===== config.mk =====
export PLATFORM = ihp-sg13g2
export DESIGN_NAME = ov5640_capture_ctrl_flat
export DESIGN_NICKNAME = d
export VERILOG_FILES = /design/src/rtl/ov5640_capture_ctrl_if.sv /design/src/rtl/ov5640_capture_ctrl.sv /design/src/flat_wrapper.sv
export SDC_FILE = /design/constraint.sdc
export NUM_CORES = 1
export LEC_CHECK = 0
export BUFFER_PORTS_ARGS = -buffer_cell sg13g2_buf_2
export CAP_MARGIN = 20
export CORE_ASPECT_RATIO = 0.8
export CORE_MARGIN = 22
export CORE_UTILIZATION = 52
export CTS_BUF_LIST = sg13g2_buf_8
export CTS_CLUSTER_SIZE = 8
export DETAILED_ROUTE_END_ITERATION = 12
export GPL_TIMING_DRIVEN = 0
export HOLD_SLACK_MARGIN = 0.05
export PLACE_DENSITY = 0.83
export SLEW_MARGIN = 25
export SYNTH_ARGS = -nofsm -noshare
export SYNTH_HDL_FRONTEND = slang
export SYNTH_SLANG_ARGS = --single-unit

===== constraint.sdc =====
create_clock -name ov5640_pclk -period 1.3 [get_ports ov5640_pclk]
set_clock_uncertainty 0.1 [all_clocks]
set_input_delay 0.13 -clock ov5640_pclk [delete_from_list [all_inputs] [get_ports ov5640_pclk]]
set_output_delay 0.13 -clock ov5640_pclk [all_outputs]
set_load 0.05 [all_outputs]

===== src/rtl/ov5640_capture_ctrl_if.sv =====
// ov5640_capture_ctrl_if: sync/handshake bundle around the frame capture controller.
//   master : sensor sync + assembler pulse + capture control (drives inputs, sees status)
//   slave  : the capture controller itself
// Signals:
//   vsync, href      sensor frame/line sync
//   pix_wr_en        one pulse per assembled 16-bit pixel
//   cap_start/single/stop  capture control
//   cap_gate, busy   write-path enable, controller not idle
//   frame_start/done/err   one-cycle frame event pulses
//   pix_x, pix_y     pixel/line coordinates, frame_cnt good-frame count
interface ov5640_capture_ctrl_if;
  logic        vsync;
  logic        href;
  logic        pix_wr_en;
  logic        cap_start;
  logic        cap_single;
  logic        cap_stop;
  logic        cap_gate;
  logic        busy;
  logic        frame_start;
  logic        frame_done;
  logic        frame_err;
  logic [11:0] pix_x;
  logic [11:0] pix_y;
  logic [7:0]  frame_cnt;

  modport master (
    output vsync, href, pix_wr_en, cap_start, cap_single, cap_stop,
    input  cap_gate, busy, frame_start, frame_done, frame_err, pix_x, pix_y, frame_cnt
  );

  modport slave (
    input  vsync, href, pix_wr_en, cap_start, cap_single, cap_stop,
    output cap_gate, busy, frame_start, frame_done, frame_err, pix_x, pix_y, frame_cnt
  );
endinterface


===== src/rtl/ov5640_capture_ctrl.sv =====
// ov5640_capture_ctrl: frame-level capture controller in the ov5640_pclk domain.
// Drops the sensor's settling frames after reset, then gates the assembler write
// path to whole frames (single-shot or continuous), tracks pixel/line coordinates
// and reports each closed frame as good (frame_done) or wrong geometry (frame_err).
// Ports:
//   ov5640_pclk  sensor pixel clock, rising edge
//   s_rst_n      asynchronous active-low reset
//   bus          ov5640_capture_ctrl_if.slave (sync inputs, control, status outputs)
module ov5640_capture_ctrl #(
  parameter int unsigned H_PIXELS    = 640,
  parameter int unsigned V_LINES     = 480,
  parameter int unsigned SKIP_FRAMES = 10
) (
  input  logic                        ov5640_pclk,
  input  logic                        s_rst_n,
  ov5640_capture_ctrl_if.slave        bus
);

  // Counter only needs to hold 0..SKIP_FRAMES-1; the final edge exits SKIP.
  localparam int unsigned SkipW = (SKIP_FRAMES > 1) ? $clog2(SKIP_FRAMES) : 1;
  localparam logic [SkipW-1:0] SkipLast = SkipW'(SKIP_FRAMES - 1);
  localparam logic [12:0] HLen = 13'(H_PIXELS);
  localparam logic [11:0] VLen = 12'(V_LINES);
  localparam logic [11:0] CoordMax = 12'hFFF;

  typedef enum logic [1:0] {StIdle, StSkip, StWaitVs, StActive} state_e;

  state_e           state_q;
  logic             vsync_r, href_r;
  logic [SkipW-1:0] skip_cnt_q;
  logic             skip_done_q;
  logic             mode_single_q;
  logic             stop_pend_q;
  logic             line_err_q;
  logic             cap_gate_q, busy_q;
  logic             frame_start_q, frame_done_q, frame_err_q;
  logic [11:0]      pix_x_q, pix_y_q;
  logic [7:0]       frame_cnt_q;

  logic        vs_pos, hs_neg, frame_good;
  logic [12:0] line_len;

  assign vs_pos     = bus.vsync & ~vsync_r;
  assign hs_neg     = href_r & ~bus.href;
  // A pixel pulse coinciding with the falling href still belongs to this line.
  assign line_len   = {1'b0, pix_x_q} + {12'd0, bus.pix_wr_en};
  assign frame_good = (pix_y_q == VLen) && !line_err_q;

  always_ff @(posedge ov5640_pclk or negedge s_rst_n) begin
    if (!s_rst_n) begin
      state_q       <= StIdle;
      vsync_r       <= 1'b0;
      href_r        <= 1'b0;
      skip_cnt_q    <= '0;
      skip_done_q   <= 1'b0;
      mode_single_q <= 1'b0;
      stop_pend_q   <= 1'b0;
      line_err_q    <= 1'b0;
      cap_gate_q    <= 1'b0;
      busy_q        <= 1'b0;
      frame_start_q <= 1'b0;
      frame_done_q  <= 1'b0;
      frame_err_q   <= 1'b0;
      pix_x_q       <= '0;
      pix_y_q       <= '0;
      frame_cnt_q   <= '0;
    end else begin
      vsync_r       <= bus.vsync;
      href_r        <= bus.href;
      frame_start_q <= 1'b0;
      frame_done_q  <= 1'b0;
      frame_err_q   <= 1'b0;

      case (state_q)
        StIdle: begin
          if (bus.cap_start) begin
            mode_single_q <= bus.cap_single;
            busy_q        <= 1'b1;
            if (!skip_done_q) begin
              state_q    <= StSkip;
              skip_cnt_q <= '0;
            end else begin
              state_q <= StWaitVs;
            end
          end
        end

        StSkip: begin
          if (bus.cap_stop) begin
            state_q <= StIdle;
            busy_q  <= 1'b0;
          end else if (vs_pos) begin
            if (skip_cnt_q == SkipLast) begin
              skip_done_q   <= 1'b1;
              state_q       <= StActive;
              cap_gate_q    <= 1'b1;
              frame_start_q <= 1'b1;
              pix_x_q       <= '0;
              pix_y_q       <= '0;
              line_err_q    <= 1'b0;
            end else begin
              skip_cnt_q <= skip_cnt_q + SkipW'(1);
            end
          end
        end

        StWaitVs: begin
          if (bus.cap_stop) begin
            state_q <= StIdle;
            busy_q  <= 1'b0;
          end else if (vs_pos) begin
            state_q       <= StActive;
            cap_gate_q    <= 1'b1;
            frame_start_q <= 1'b1;
            pix_x_q       <= '0;
            pix_y_q       <= '0;
            line_err_q    <= 1'b0;
          end
        end

        StActive: begin
          if (vs_pos) begin
            // Frame close; any pixel pulse on this edge is dropped.
            if (frame_good) begin
              frame_done_q <= 1'b1;
              frame_cnt_q  <= frame_cnt_q + 8'd1;
            end else begin
              frame_err_q <= 1'b1;
            end
            if (mode_single_q || stop_pend_q || bus.cap_stop) begin
              state_q     <= StIdle;
              cap_gate_q  <= 1'b0;
              busy_q      <= 1'b0;
              stop_pend_q <= 1'b0;
            end else begin
              frame_start_q <= 1'b1;
              pix_x_q       <= '0;
              pix_y_q       <= '0;
              line_err_q    <= 1'b0;
            end
          end else begin
            if (bus.cap_stop) begin
              stop_pend_q <= 1'b1;
            end
            if (hs_neg) begin
              if (line_len != HLen) begin
                line_err_q <= 1'b1;
              end
              pix_x_q <= '0;
              if (pix_y_q != CoordMax) begin
                pix_y_q <= pix_y_q + 12'd1;
              end
            end else if (bus.pix_wr_en && (pix_x_q != CoordMax)) begin
              pix_x_q <= pix_x_q + 12'd1;
            end
          end
        end

        default: state_q <= StIdle;
      endcase
    end
  end

  assign bus.cap_gate    = cap_gate_q;
  assign bus.busy        = busy_q;
  assign bus.frame_start = frame_start_q;
  assign bus.frame_done  = frame_done_q;
  assign bus.frame_err   = frame_err_q;
  assign bus.pix_x       = pix_x_q;
  assign bus.pix_y       = pix_y_q;
  assign bus.frame_cnt   = frame_cnt_q;

endmodule


===== src/flat_wrapper.sv =====
// flat-port wrapper written by rule: the top's interface ports become plain ports
module ov5640_capture_ctrl_flat 
#(
  parameter int unsigned H_PIXELS    = 640,
  parameter int unsigned V_LINES     = 480,
  parameter int unsigned SKIP_FRAMES = 10
)
  (ov5640_pclk, s_rst_n, bus_vsync, bus_href, bus_pix_wr_en, bus_cap_start, bus_cap_single, bus_cap_stop, bus_cap_gate, bus_busy, bus_frame_start, bus_frame_done, bus_frame_err, bus_pix_x, bus_pix_y, bus_frame_cnt);
  ov5640_capture_ctrl_if bus_i ();
  input  logic ov5640_pclk;
  input  logic s_rst_n;
  input wire logic [$bits(bus_i.vsync)-1:0] bus_vsync;
  input wire logic [$bits(bus_i.href)-1:0] bus_href;
  input wire logic [$bits(bus_i.pix_wr_en)-1:0] bus_pix_wr_en;
  input wire logic [$bits(bus_i.cap_start)-1:0] bus_cap_start;
  input wire logic [$bits(bus_i.cap_single)-1:0] bus_cap_single;
  input wire logic [$bits(bus_i.cap_stop)-1:0] bus_cap_stop;
  output wire logic [$bits(bus_i.cap_gate)-1:0] bus_cap_gate;
  output wire logic [$bits(bus_i.busy)-1:0] bus_busy;
  output wire logic [$bits(bus_i.frame_start)-1:0] bus_frame_start;
  output wire logic [$bits(bus_i.frame_done)-1:0] bus_frame_done;
  output wire logic [$bits(bus_i.frame_err)-1:0] bus_frame_err;
  output wire logic [$bits(bus_i.pix_x)-1:0] bus_pix_x;
  output wire logic [$bits(bus_i.pix_y)-1:0] bus_pix_y;
  output wire logic [$bits(bus_i.frame_cnt)-1:0] bus_frame_cnt;
  assign bus_i.vsync = bus_vsync;
  assign bus_i.href = bus_href;
  assign bus_i.pix_wr_en = bus_pix_wr_en;
  assign bus_i.cap_start = bus_cap_start;
  assign bus_i.cap_single = bus_cap_single;
  assign bus_i.cap_stop = bus_cap_stop;
  assign bus_cap_gate = bus_i.cap_gate;
  assign bus_busy = bus_i.busy;
  assign bus_frame_start = bus_i.frame_start;
  assign bus_frame_done = bus_i.frame_done;
  assign bus_frame_err = bus_i.frame_err;
  assign bus_pix_x = bus_i.pix_x;
  assign bus_pix_y = bus_i.pix_y;
  assign bus_frame_cnt = bus_i.frame_cnt;
  ov5640_capture_ctrl #(.H_PIXELS(H_PIXELS), .V_LINES(V_LINES), .SKIP_FRAMES(SKIP_FRAMES)) u_core (.ov5640_pclk(ov5640_pclk), .s_rst_n(s_rst_n), .bus(bus_i));
endmodule

# ---- Word-level counts from Yosys, hierarchy flattened
# Index checks and enable logic that the tools add are counted.
dict set report word_totals {
  register_bits 49
  latchBits 0
  mem_bits_rw 0
  rom_bits 0
  input_bits 8
  output_inout_bits 37
  word_cells 142
  memories 0
}
dict set report classes {
  n_addsub 5
  multipliers 0
  div_mod_pow 0
  order_cmp 0
  n_eq_ne 28
  shift 0
  n_mux 67
  bitwise_logic 5
  n_reduce_logical 21
}
# cell count
set ops {}
lappend ops {{$mux W12} 12}
lappend ops {{$pmux W12 S3} 2}
lappend ops {{$mux W1} 33}
lappend ops {{$add A12 B1 Y12 const B} 2}
lappend ops {{$ne A12 B12 Y1 const B} 2}
lappend ops {{$mux W4} 5}
lappend ops {{$mux W2} 9}
lappend ops {{$reduce_and A9 Y1} 2}
lappend ops {{$reduce_and A8 Y1} 2}
lappend ops {{$add A12 B1 Y13} 1}
lappend ops {{$ne A13 B10 Y1 const B} 1}
lappend ops {{$eq A12 B9 Y1 const B} 1}
lappend ops {{$ne A2 B1 Y1 const B} 6}
lappend ops {{$ne A2 B2 Y1 const B} 6}
lappend ops {{$pmux W1 S3} 4}
lappend ops {{$reduce_and A6 Y1} 2}
lappend ops {{$ne A3 B1 Y1 const B} 3}
lappend ops {{$ne A3 B2 Y1 const B} 3}
lappend ops {{$add A8 B1 Y8 const B} 1}
lappend ops {{$pmux W2 S4} 1}
lappend ops {{$pmux W4 S2} 1}
lappend ops {{$reduce_and A4 Y1} 2}
lappend ops {{$reduce_and A3 Y1} 2}
lappend ops {{$add A4 B1 Y4 const B} 1}
lappend ops {{15 further kinds} 22}

# ---- Longest topological paths before layout
# Gate-level depths: netlist (run 1).
dict set report depth {
  depth_word 6
  ltp_mapped 9
  ltp_nobuf 6
}

# ---- Least setup slack after synthesis (run 1)
# Ideal clock, no wire load.
dict set report synth_path {
  kind {register to register}
  startpoint {reg u_core.pix_y_q[7], in the netlist u_core.bus.pix_y[7]}
  endpoint {reg u_core.frame_cnt_q[4], in the netlist u_core.bus.frame_cnt[4]}
  setup_ns 0.130
  arrival_ns 1.316
  t_required_ns 1.070
  slack_ns -0.245
  path_stages_with_launch 7
  path_buffers 0
  period_less_slack_ns 1.545
  path_cell_list {dfrbpq_1 > nand4_1 > nor4_2 > nand4_1 > nor2_1 > nand3_1 > xnor2_1}
}
dict set report synth_between {
  elab_chain_cells 3
}
# element line
set synth_rtl {}
lappend synth_rtl {{start: declaration} ov5640_capture_ctrl.sv:37} ;# logic [11:0] pix_x_q, pix_y_q;
lappend synth_rtl {{start signal: assignment} ov5640_capture_ctrl.sv:151} ;# pix_y_q <= pix_y_q + 12'd1;
lappend synth_rtl {{$eq A12 B9 Y1} ov5640_capture_ctrl.sv:47} ;# assign frame_good = (pix_y_q == VLen) && !line_err_q;
lappend synth_rtl {{$logic_and A1 B1 Y1} ov5640_capture_ctrl.sv:47}
lappend synth_rtl {{$reduce_and A3 Y1 (no source line)} n/a}
lappend synth_rtl {{end signal: assignment} ov5640_capture_ctrl.sv:126} ;# frame_cnt_q <= frame_cnt_q + 8'd1;
lappend synth_rtl {{end: declaration} ov5640_capture_ctrl.sv:38} ;# logic [7:0] frame_cnt_q;
# Every way passes these cells.
# A chain may end at the register's enable or synchronous reset.

# ---- Final worst setup path (run 1)
dict set report layout_path {
  startpoint {reg u_core.pix_y_q[6], in the netlist u_core.bus.pix_y[6]}
  endpoint {reg u_core.pix_y_q[7], in the netlist u_core.bus.pix_y[7]}
}
dict set report layout_between {
  elab_chain_cells 5
  word_cells_on_any_way 8
  classes_between {1 x add/sub; 2 x eq/ne; 4 x mux; 1 x reduce/logical}
}
# element line
set layout_rtl {}
lappend layout_rtl {{$add A12 B1 Y12} ov5640_capture_ctrl.sv:151}
lappend layout_rtl {{$mux W12} ov5640_capture_ctrl.sv:150} ;# if (pix_y_q != CoordMax) begin
lappend layout_rtl {{$mux W12} ov5640_capture_ctrl.sv:145} ;# if (hs_neg) begin
lappend layout_rtl {{$mux W12} ov5640_capture_ctrl.sv:122} ;# if (vs_pos) begin
lappend layout_rtl {{$pmux W12 S3} ov5640_capture_ctrl.sv:74} ;# case (state_q)
# Several ways; a longest one is shown, not always the timed one. The select of a mux whose other input is x is not followed.

==> flow_summary.ini, run 1 <==
[timing]
worst_slack_ps = 0.976
worst_pin_slew_ps = 245
hold_viol_final = 0
fin_crit_sh = 0.999
max_freq_mhz = 770
final-setup-viol-count = 0
drv_slew = 0
fin_crit_ps = 1300
relSlewSlack = 0.902
fanout_violations = 0
rsz0062_at_grt = yes

[route]
wl_mm = 10.4
vias = 2608
via_per_inst = 6.27
drtIter0Drc = 152
ant_nets = 0
dr.pass1.iters = 4
wl_per_cell_um = 24.9
drc = 0

[synthesis]
syn_nets = 295
synth-main-ff-cell = dfrbpq_1
synthCells = 287
ys_ff_latch = 49
yosysUniqueCellTypes = 32
synth.largest_area_cell = dfrbpq_1
netlist_area_um2 = 4630
netlist_top_cells_area = dfrbpq_1, o21ai_1, a21oi_1
synth.top_cell.area_share = 0.518
yosys_warnings = 1
syn_area_per_cell_um2 = 16.1
synth-seq-area-share = 0.518

[floorplan]
tap_cells = 0
die-area_um2 = 19200
core_um2 = 8740
start_util = 0.530
core.rowCount = 22
die_width_um = 150
die_y_um = 128
ios = 45

[clocking]
clkLatencyLatePin_ps = 180
cts_tree = built
cts_buffer_depth = 2
clock-sinks = 49
numCtsBuffers = 9
cts-htree-levels = 3
cts_root_buf = buf_8
clk_pin_slew_ps = 30

[worst_setup_path]
crit_fanout = 8
endpoint_kind = register
path_class = reg2reg
startpoint_type = register
reg2reg_setup_slack_ps = 1
rr_startpoint = u_core.bus.pix_y[6]
required_ps = 1260
crit_start = u_core.bus.pix_y[6]
arrival_ps = 1260

[final_layout]
num-nets-final = 419
stdcell_area_um2 = 6100
final_common_cell = buf_1
drive_above_1_share = 0.293
areaGrowthSynthToFinish_pct = 31.6
mostFrequentLayoutCells = buf_1, buf_2, o21ai_1
num_antenna_cells = 0
utilization = 0.698
stdcell_count = 416

[worst_hold_path]
hp-start = bus_cap_start
hp-class = in2reg

[global_route]
grt.overflow.total = 0
antenna_found_initial = 0
grt_pass1_vias = 2384
gr-usage-all-layers = 0.0691
grt_pass1_wl_mm = 14.9
grt_max_degree = 9

[outcome]
status = finished clean

[power_and_ir_drop]
worst_ir_drop_vdd_mv = 8.67
cellLeakagePower_nw = 206
p_total_mw = 4.86
power.density_nw_per_um2 = 797

[placement]
port_buffers = 44
gp_congestion = 0.498
placed_cells = 344
post_dp_cell_area_um2 = 5170
place_hpwl_mm = 6.76
place_ws_ps = -379

[flow_run]
cap_violations = 0
## per-layer routing
layer | global-route usage | wire length (um)
Metal5 | 0 | 0
Metal4 | 0.00423 | 818
Metal3 | 0.105 | 4190
Metal2 | 0.177 | 5370
## timing repair
action,CTS,global route
pin swaps,13,22
hold buffers,3,0
setup endpoints to repair,32,37
resized for setup,28,26
hold endpoints to repair,3,0
cloned,0,0
setup buffers,24,35
## final timing paths
path                                      endpoint  cells past startpoint
setup reg to reg               u_core.bus.pix_y[7]                      8
min in group asynchronous      u_core.bus.pix_x[9]                      2
setup / recovery               u_core.bus.pix_y[7]                      8
hold reg to reg            u_core.bus.frame_cnt[7]                      1
hold / removal                   u_core.state_q[0]                      3
max in group asynchronous     u_core.mode_single_q                      4
## stage by stage
stage	hold WS [ps]	TNS [ps]
after floorplan	62.2	-1120
after global placement	127	-2720
after detailed placement	131	-7680
after CTS	56.5	-258
after global routing	62.7	-860
final	66.0	0
## state kept, by name, indices dropped and copies added, names as in the netlist
name	flops
u_core.bus.pix_x	12
u_core.bus.pix_y	12
u_core.bus.frame_cnt	8
u_core.skip_cnt_q	4
u_core.state_q	2
u_core.bus.busy	1
u_core.bus.cap_gate	1
u_core.bus.frame_done	1
u_core.bus.frame_err	1
u_core.bus.frame_start	1
u_core.href_r	1
u_core.line_err_q	1
u_core.mode_single_q	1
u_core.skip_done_q	1
u_core.stop_pend_q	1
u_core.vsync_r	1
## power by group
| group | internal [mW] | total, mW | switching [mW] |
|---|---|---|---|
| clock network | 0.526 | 0.922 | 0.396 |
| registers | 2.46 | 2.64 | 0.177 |
| logic | 0.507 | 1.30 | 0.794 |
## critical path: stages (launching register included)
cell and delay, ps:
dfrbpq_2 190, nand4_1 180, buf_1 150, nor3_2 140, a22oi_1 80, buf_2 100
buf_8 90, o21ai_1 50, a21o_1 120
## cells in the mapped netlist, types with 2 or more instances
cell,count
buf_1,4
a21o_1,11
nand4_1,8
buf_2,4
nor3_2,2
xnor2_1,6
nor2_1,23
and2_1,8
xor2_1,3
nand2_1,23
a21oi_1,27
inv_1,16
dfrbpq_1,49
nand3b_1,2
mux2_1,2
a22oi_1,4
nor2b_1,3
and3_1,6
nor3_1,9
nand2b_1,10
or2_1,5
nor4_1,6
nand3_1,20
o21ai_1,28
## area by class of cell
| cell class | instances | area, um^2 |
|---|---|---|
| Buffer | 5 | 58.1 |
| Clock buffer | 9 | 212 |
| Clock inverter | 7 | 38.1 |
| Fill cell | 409 | 2640 |
| Timing Repair Buffer | 116 | 1060 |
| Sequential cell | 49 | 2440 |
| Inverter | 16 | 92.5 |
| Multi-Input combinational cell | 214 | 2200 |
## kinds of logic after synthesis
logic type             synth area share
AND/OR/NAND/NOR                   0.263
AO/OA/AOI/OAI                     0.150
flip-flops                        0.518
buffers and inverters            0.0329
XOR/XNOR                         0.0282
multiplexers                    0.00783
Note: power is estimated with default switching activity, not from simulation.
==> run 2, diff against run 1 <==
ABC_AREA = 1   (was not set)
CORE_UTILIZATION = 53   (was 52)
==> run 2 against run 1 <==
  * The run now ends with setup timing unresolved
  * Wire length up 6.1%
  * Maximum frequency down 2.9%
  * Design area up 7.0%
  * Synthesized area up 8.5%
  * Non-clock buffer count down 9
  * Sequential cell count unchanged
  * Via count up 7.3%
  * Register-to-register slack worse by 40 ps
  * Critical endpoint unchanged
==> flow_summary.ini, run 2 <==
[worst_setup_path]
endpoint_kind = register
cp.depth = 9
crit_buf_inv = 2
ff2ff_path_depth = 9
arrival_ps = 1290
reg2reg_setup_slack_ps = -40
startpoint_type = register
worst_path_largest_cell_delay_ps = 210
rr_startpoint = u_core.bus.pix_y[2]
path_class = reg2reg
crit_fanout = 5
crit_family = simple AND/OR/NAND/NOR gates
required_ps = 1250
critical_path.cell_chain = inv_2 -> nor3_2 -> buf_1 -> nand3_1 -> nand2b_1 -> nand2_1 -> nor2_1 -> nand3_1 -> nand2_2
r2r-end = u_core.bus.pix_y[7]
slowest_stage = dfrbpq_2
crit_start = u_core.bus.pix_y[2]
critical_path.most_common_cell = nand3_1
endpoint = u_core.bus.pix_y[7]

[final_layout]
stdcell_area_um2 = 6520
final_common_cell = nand2_1
drive_above_1_share = 0.335
mostFrequentLayoutCells = nand2_1, buf_2, inv_1
nFillCells = 403
stdcell_count = 478
areaGrowthSynthToFinish_pct = 29.7
num_antenna_cells = 0
num-nets-final = 481

[synthesis]
synth_comb_area_leader = simple AND/OR/NAND/NOR gates
synthCells = 357
synth-main-ff-cell = dfrbpq_1
yosys_warnings = 1
synth_xor_area_frac = 0.0346
syn_nets = 365
yosys-mux-area-fraction = 0.00361
synth-compound-area-share = 0.0509
yosysUniqueCellTypes = 28
ys_ff_latch = 49
synth.top_cell.area_share = 0.477
netlist_top_cells_area = dfrbpq_1, nand2_1, nand3_1
netlist_area_um2 = 5030
synth.largest_area_cell = dfrbpq_1
netlist_top_cells_count = nand2_1, dfrbpq_1, inv_1, nor2_1, nand3_1
syn_area_per_cell_um2 = 14.1
synth-simple-area-share = 0.365
synth-seq-area-share = 0.477
synth_most_common_cell = nand2_1

[flow_run]
cap_violations = 0

[floorplan]
core.rowCount = 22
die_y_um = 131
start_util = 0.557
die_width_um = 153
core_um2 = 9020
die-area_um2 = 20000
ios = 45
tap_cells = 0

[clocking]
cts_tree = built
cts-htree-levels = 3
cts_root_buf = buf_8
numCtsBuffers = 9
cts_buffer_depth = 2
clk_pin_slew_ps = 30
clkLatencyLatePin_ps = 170
clock-sinks = 49

[worst_hold_path]
hp-start = bus_cap_start
hp-class = in2reg

[power_and_ir_drop]
comb_power_share = 0.285
p_int_mw = 3.45
seqPwrFrac = 0.521
p_total_mw = 4.70
power.switching_mw = 1.24
power.density_nw_per_um2 = 720
clkPwrFrac = 0.193
cellLeakagePower_nw = 204
worst_ir_drop_vdd_mv = 14.5
swShare = 0.265

[route]
drtIter0Drc = 201
wl_mm = 11.0
via_per_inst = 5.86
wl_metal3_mm = 4.75
wl_metal4_um = 715
ant_nets = 0
wl_metal2_mm = 5.55
drc = 0
wl_per_cell_um = 23.0
dr.pass1.iters = 4
vias = 2799

[timing]
fin_crit_ps = 1340
hold_viol_final = 0
worst_slack_ps = -38.5
drv_slew = 0
worst_pin_slew_ps = 242
max_freq_mhz = 747
fin_crit_sh = 1.03
final-setup-viol-count = 18
relSlewSlack = 0.904
fanout_violations = 0
rsz0062_at_grt = yes

[global_route]
grt_max_degree = 9
antenna_found_initial = 0
grt.overflow.total = 0
grt_pass1_wl_mm = 17.5
grt_pass1_vias = 2857
gr-usage-all-layers = 0.0741

[placement]
placed_cells = 419
port_buffers = 44
post_dp_cell_area_um2 = 5590
place_hpwl_mm = 7.57
gp_congestion = 0.523

[outcome]
status = finished with violations
violations = setup timing
-- run 2: kinds of logic (layout without fill, tap and decap cells) --
family,Yosys count,count (layout)
buffers and inverters,50,171
multiplexers,1,1
AO/OA/AOI/OAI,27,27
AND/OR/NAND/NOR,218,218
XOR/XNOR,12,12
flip-flops,49,49
-- run 2: worst reg2reg max path, stage delays in order, from the launching register on --
cell and delay (ps):
dfrbpq_2 210, inv_2 80, nor3_2 120, buf_1 150
nand3_1 160, nand2b_1 80, nand2_1 60, nor2_1 70
nand3_1 130, nand2_2 60
-- run 2: per-stage QoR --
stage / TNS (ps) / hold WS (ps) / worst slack (ps) / util
final: -343 / 58.2 / -38.5 / 0.723
after global routing: -2310 / 62.0 / -136 / 0.723
after CTS: -105 / 54.0 / -31.7 / 0.697
after detailed placement: -4750 / 129 / -282 / 0.619
after global placement: -1190 / 128 / -87.3 / 0.605
after floorplan: -7.04 / 62.2 / -5.44 / -
-- run 2: power by group through the flow --
stage	Sequential, mW	Clock (mW)	Combinational [mW]
global placement	2.45	0	0.883
floorplan	2.55	0	0.554
global route	2.47	0.981	1.45
CTS	2.44	0.920	1.15
finish	2.45	0.909	1.34
detailed placement	2.45	0	0.948
-- run 2: worst min-delay path by stage --
stage	endpoint	slack [ps]	depth (start not counted)
floorplan	u_core.href_r	60	0
global placement	u_core.href_r	130	1
detailed placement	u_core.href_r	130	1
CTS	u_core.bus.busy	50	3
finish	u_core.bus.busy	60	3
global route	u_core.bus.busy	60	3
-- run 2: repair_timing --
item,CTS,global route
gates resized for setup,27,44
hold buffers,3,0
hold endpoints to repair,3,0
pin swaps,12,25
endpoints found under the setup margin,23,36
setup buffers,41,13
-- run 2: routing by layer --
layer   track usage  vias up  share of wire
Metal4      0.00296        0          0.065
Metal3        0.117      113           0.43
Metal2        0.185     1255           0.50
Metal5            0        -              0
Metal1            -     1431              -
-- run 2: area by class of cell --
type,count,area (um^2),area share
Inverter,43,249,0.0381
Multi-Input combinational cell,258,2430,0.372
Buffer,7,102,0.0156
Timing Repair Buffer,105,1060,0.162
Clock inverter,7,38.1,0.00584
Clock buffer,9,212,0.0325
Sequential cell,49,2440,0.374
==> run 3, diff against run 2 <==
BUFFER_PORTS_ARGS = -buffer_cell sg13g2_buf_1   (was -buffer_cell sg13g2_buf_2)
CORE_MARGIN = not set   (was 22)
==> run 3 against run 2 <==
  * The flow still finishes with violations (setup timing)
  * Via count increased by 6.1%
  * Register-to-register slack got worse by 150 ps
  * Non-clock buffer count increased by 29
  * Critical path depth up 3
  * Critical path type unchanged
  * Largest cell class is now multi-input gates
  * Highest routed layer is now Metal5
==> flow_summary.ini, run 3 (same netlist as run 2, synthesis figures left out) <==
[timing]
worst_slack_ps = -188
fin_crit_sh = 1.14
fanout_violations = 0
setup-tns-final_ps = -2520
final-setup-viol-count = 24
relSlewSlack = 0.895
rsz0062_at_grt = yes
max_freq_mhz = 672
hold_viol_final = 0
fin_crit_ps = 1490
worst_pin_slew_ps = 264
drv_slew = 0

[global_route]
grt_pass1_vias = 2887
antenna_found_initial = 0
gr-usage-all-layers = 0.0879
grt_max_degree = 9
grt_pass1_wl_mm = 17.5
grt.overflow.total = 0

[floorplan]
start_util = 0.557
core_um2 = 9020
die-area_um2 = 17600
die_y_um = 122
tap_cells = 0
die_width_um = 144
core.rowCount = 22
ios = 45

[route]
drtIter0Drc = 223
wl_per_cell_um = 23.5
wl_metal4_um = 856
wl_metal2_mm = 6.05
wl_metal3_mm = 4.98
ant_nets = 0
drc = 0
wl_mm = 11.9
vias = 2971
dr.pass1.iters = 5
via_per_inst = 5.86

[final_layout]
num_antenna_cells = 0
final_common_cell = buf_1
drive_above_1_share = 0.252
regArea_um2 = 2440
areaGrowthSynthToFinish_pct = 32.6
nFillCells = 388
utilization = 0.739
num-nets-final = 510
multi_input_area_um2 = 2440
stdcell_area_um2 = 6670
mostFrequentLayoutCells = buf_1, nand2_1, nand2_2
stdcell_count = 507

[clocking]
cts_tree = built
cts_root_buf = buf_8
clk_pin_slew_ps = 30
clkLatencyLatePin_ps = 180
clock-sinks = 49
cts-htree-levels = 3
cts_buffer_depth = 2
numCtsBuffers = 9

[worst_setup_path]
path_class = reg2reg
crit_fanout = 4
arrival_ps = 1440
startpoint_type = register
endpoint_kind = register
required_ps = 1250

[power_and_ir_drop]
comb_power_share = 0.293
worst_ir_drop_vdd_mv = 8.72
p_total_mw = 4.74
power.density_nw_per_um2 = 712
p_int_mw = 3.43
power.switching_mw = 1.31
clkPwrFrac = 0.193
cellLeakagePower_nw = 195
swShare = 0.277
seqPwrFrac = 0.514

[placement]
gp_congestion = 0.470
post_dp_cell_area_um2 = 5500
placed_cells = 418
port_buffers = 44
place_hpwl_mm = 7.29

[flow_run]
cap_violations = 0

[outcome]
status = finished with violations
violations = setup timing

[worst_hold_path]
hp-class = in2reg
run 3: worst max-delay path, stage by stage, from the launching register on:
cell and delay [ps]:
dfrbpq_1 170, inv_2 30, nand2_2 70, nor2_2 80, nand3_1 120, nand3_1 130
buf_2 110, nand3_1 140, buf_2 140, buf_8 80, buf_1 70, nand3_1 50
nand2_1 70
run 3: path summary, 6_finish.rpt:
path / end / start / depth (start not counted) / slack (ps)
min: u_core.bus.busy / bus_cap_start / 3 / 80
min in group asynchronous: u_core.bus.pix_y[9] / s_rst_n / 2 / 240
min reg2reg: u_core.bus.frame_cnt[5] / u_core.bus.frame_cnt[5] / 1 / 200
max: u_core.bus.pix_x[11] / u_core.vsync_r / 12 / -190
max reg2reg: u_core.bus.pix_x[11] / u_core.vsync_r / 12 / -190
max in group asynchronous: u_core.bus.frame_cnt[2] / s_rst_n / 4 / 270
run 3: final cells by class:
type	instances	area share
clock buffers	9	0.0318
flip-flops and latches	49	0.366
inverters	43	0.0389
plain buffers	5	0.00953
multi-input cells	258	0.366
repair buffers	136	0.182
clock inverters	7	0.00572
run 3: repair_timing:
item                                   CTS  global route
hold buffers                             3             0
gates resized for setup                 49            39
endpoints found under the hold margin    3             0
setup endpoints to repair               24            36
pin swaps                               18            25
setup buffers                           55            30
run 3: power by group through the flow:
stage / sequential, mW / clock, mW / combinational (mW)
3_3_place_gp: 2.45 / 0 / 0.861
6_report: 2.44 / 0.916 / 1.39
5_1_grt: 2.45 / 0.987 / 1.50
2_1_floorplan: 2.55 / 0 / 0.554
4_1_cts: 2.44 / 0.927 / 1.16
3_5_place_dp: 2.45 / 0 / 0.929
run 3: routing by layer:
layer   GRT usage  vias to the layer above  part of all wire
Metal1          -                     1488                 -
Metal2      0.226                     1354              0.51
Metal3      0.136                      127              0.42
Metal4   0.000809                        2             0.072
Metal5          0                        -           0.00017
run 3: per-stage QoR:
| stage | hold WS [ps] | setup WS (ps) |
|---|---|---|
| 4_1_cts | 60.8 | -40.6 |
| 5_1_grt | 70.0 | -300 |
| 6_report | 77.1 | -188 |
| 2_1_floorplan | 62.2 | -5.44 |
| 3_3_place_gp | 127 | -359 |
| 3_5_place_dp | 128 | -322 |
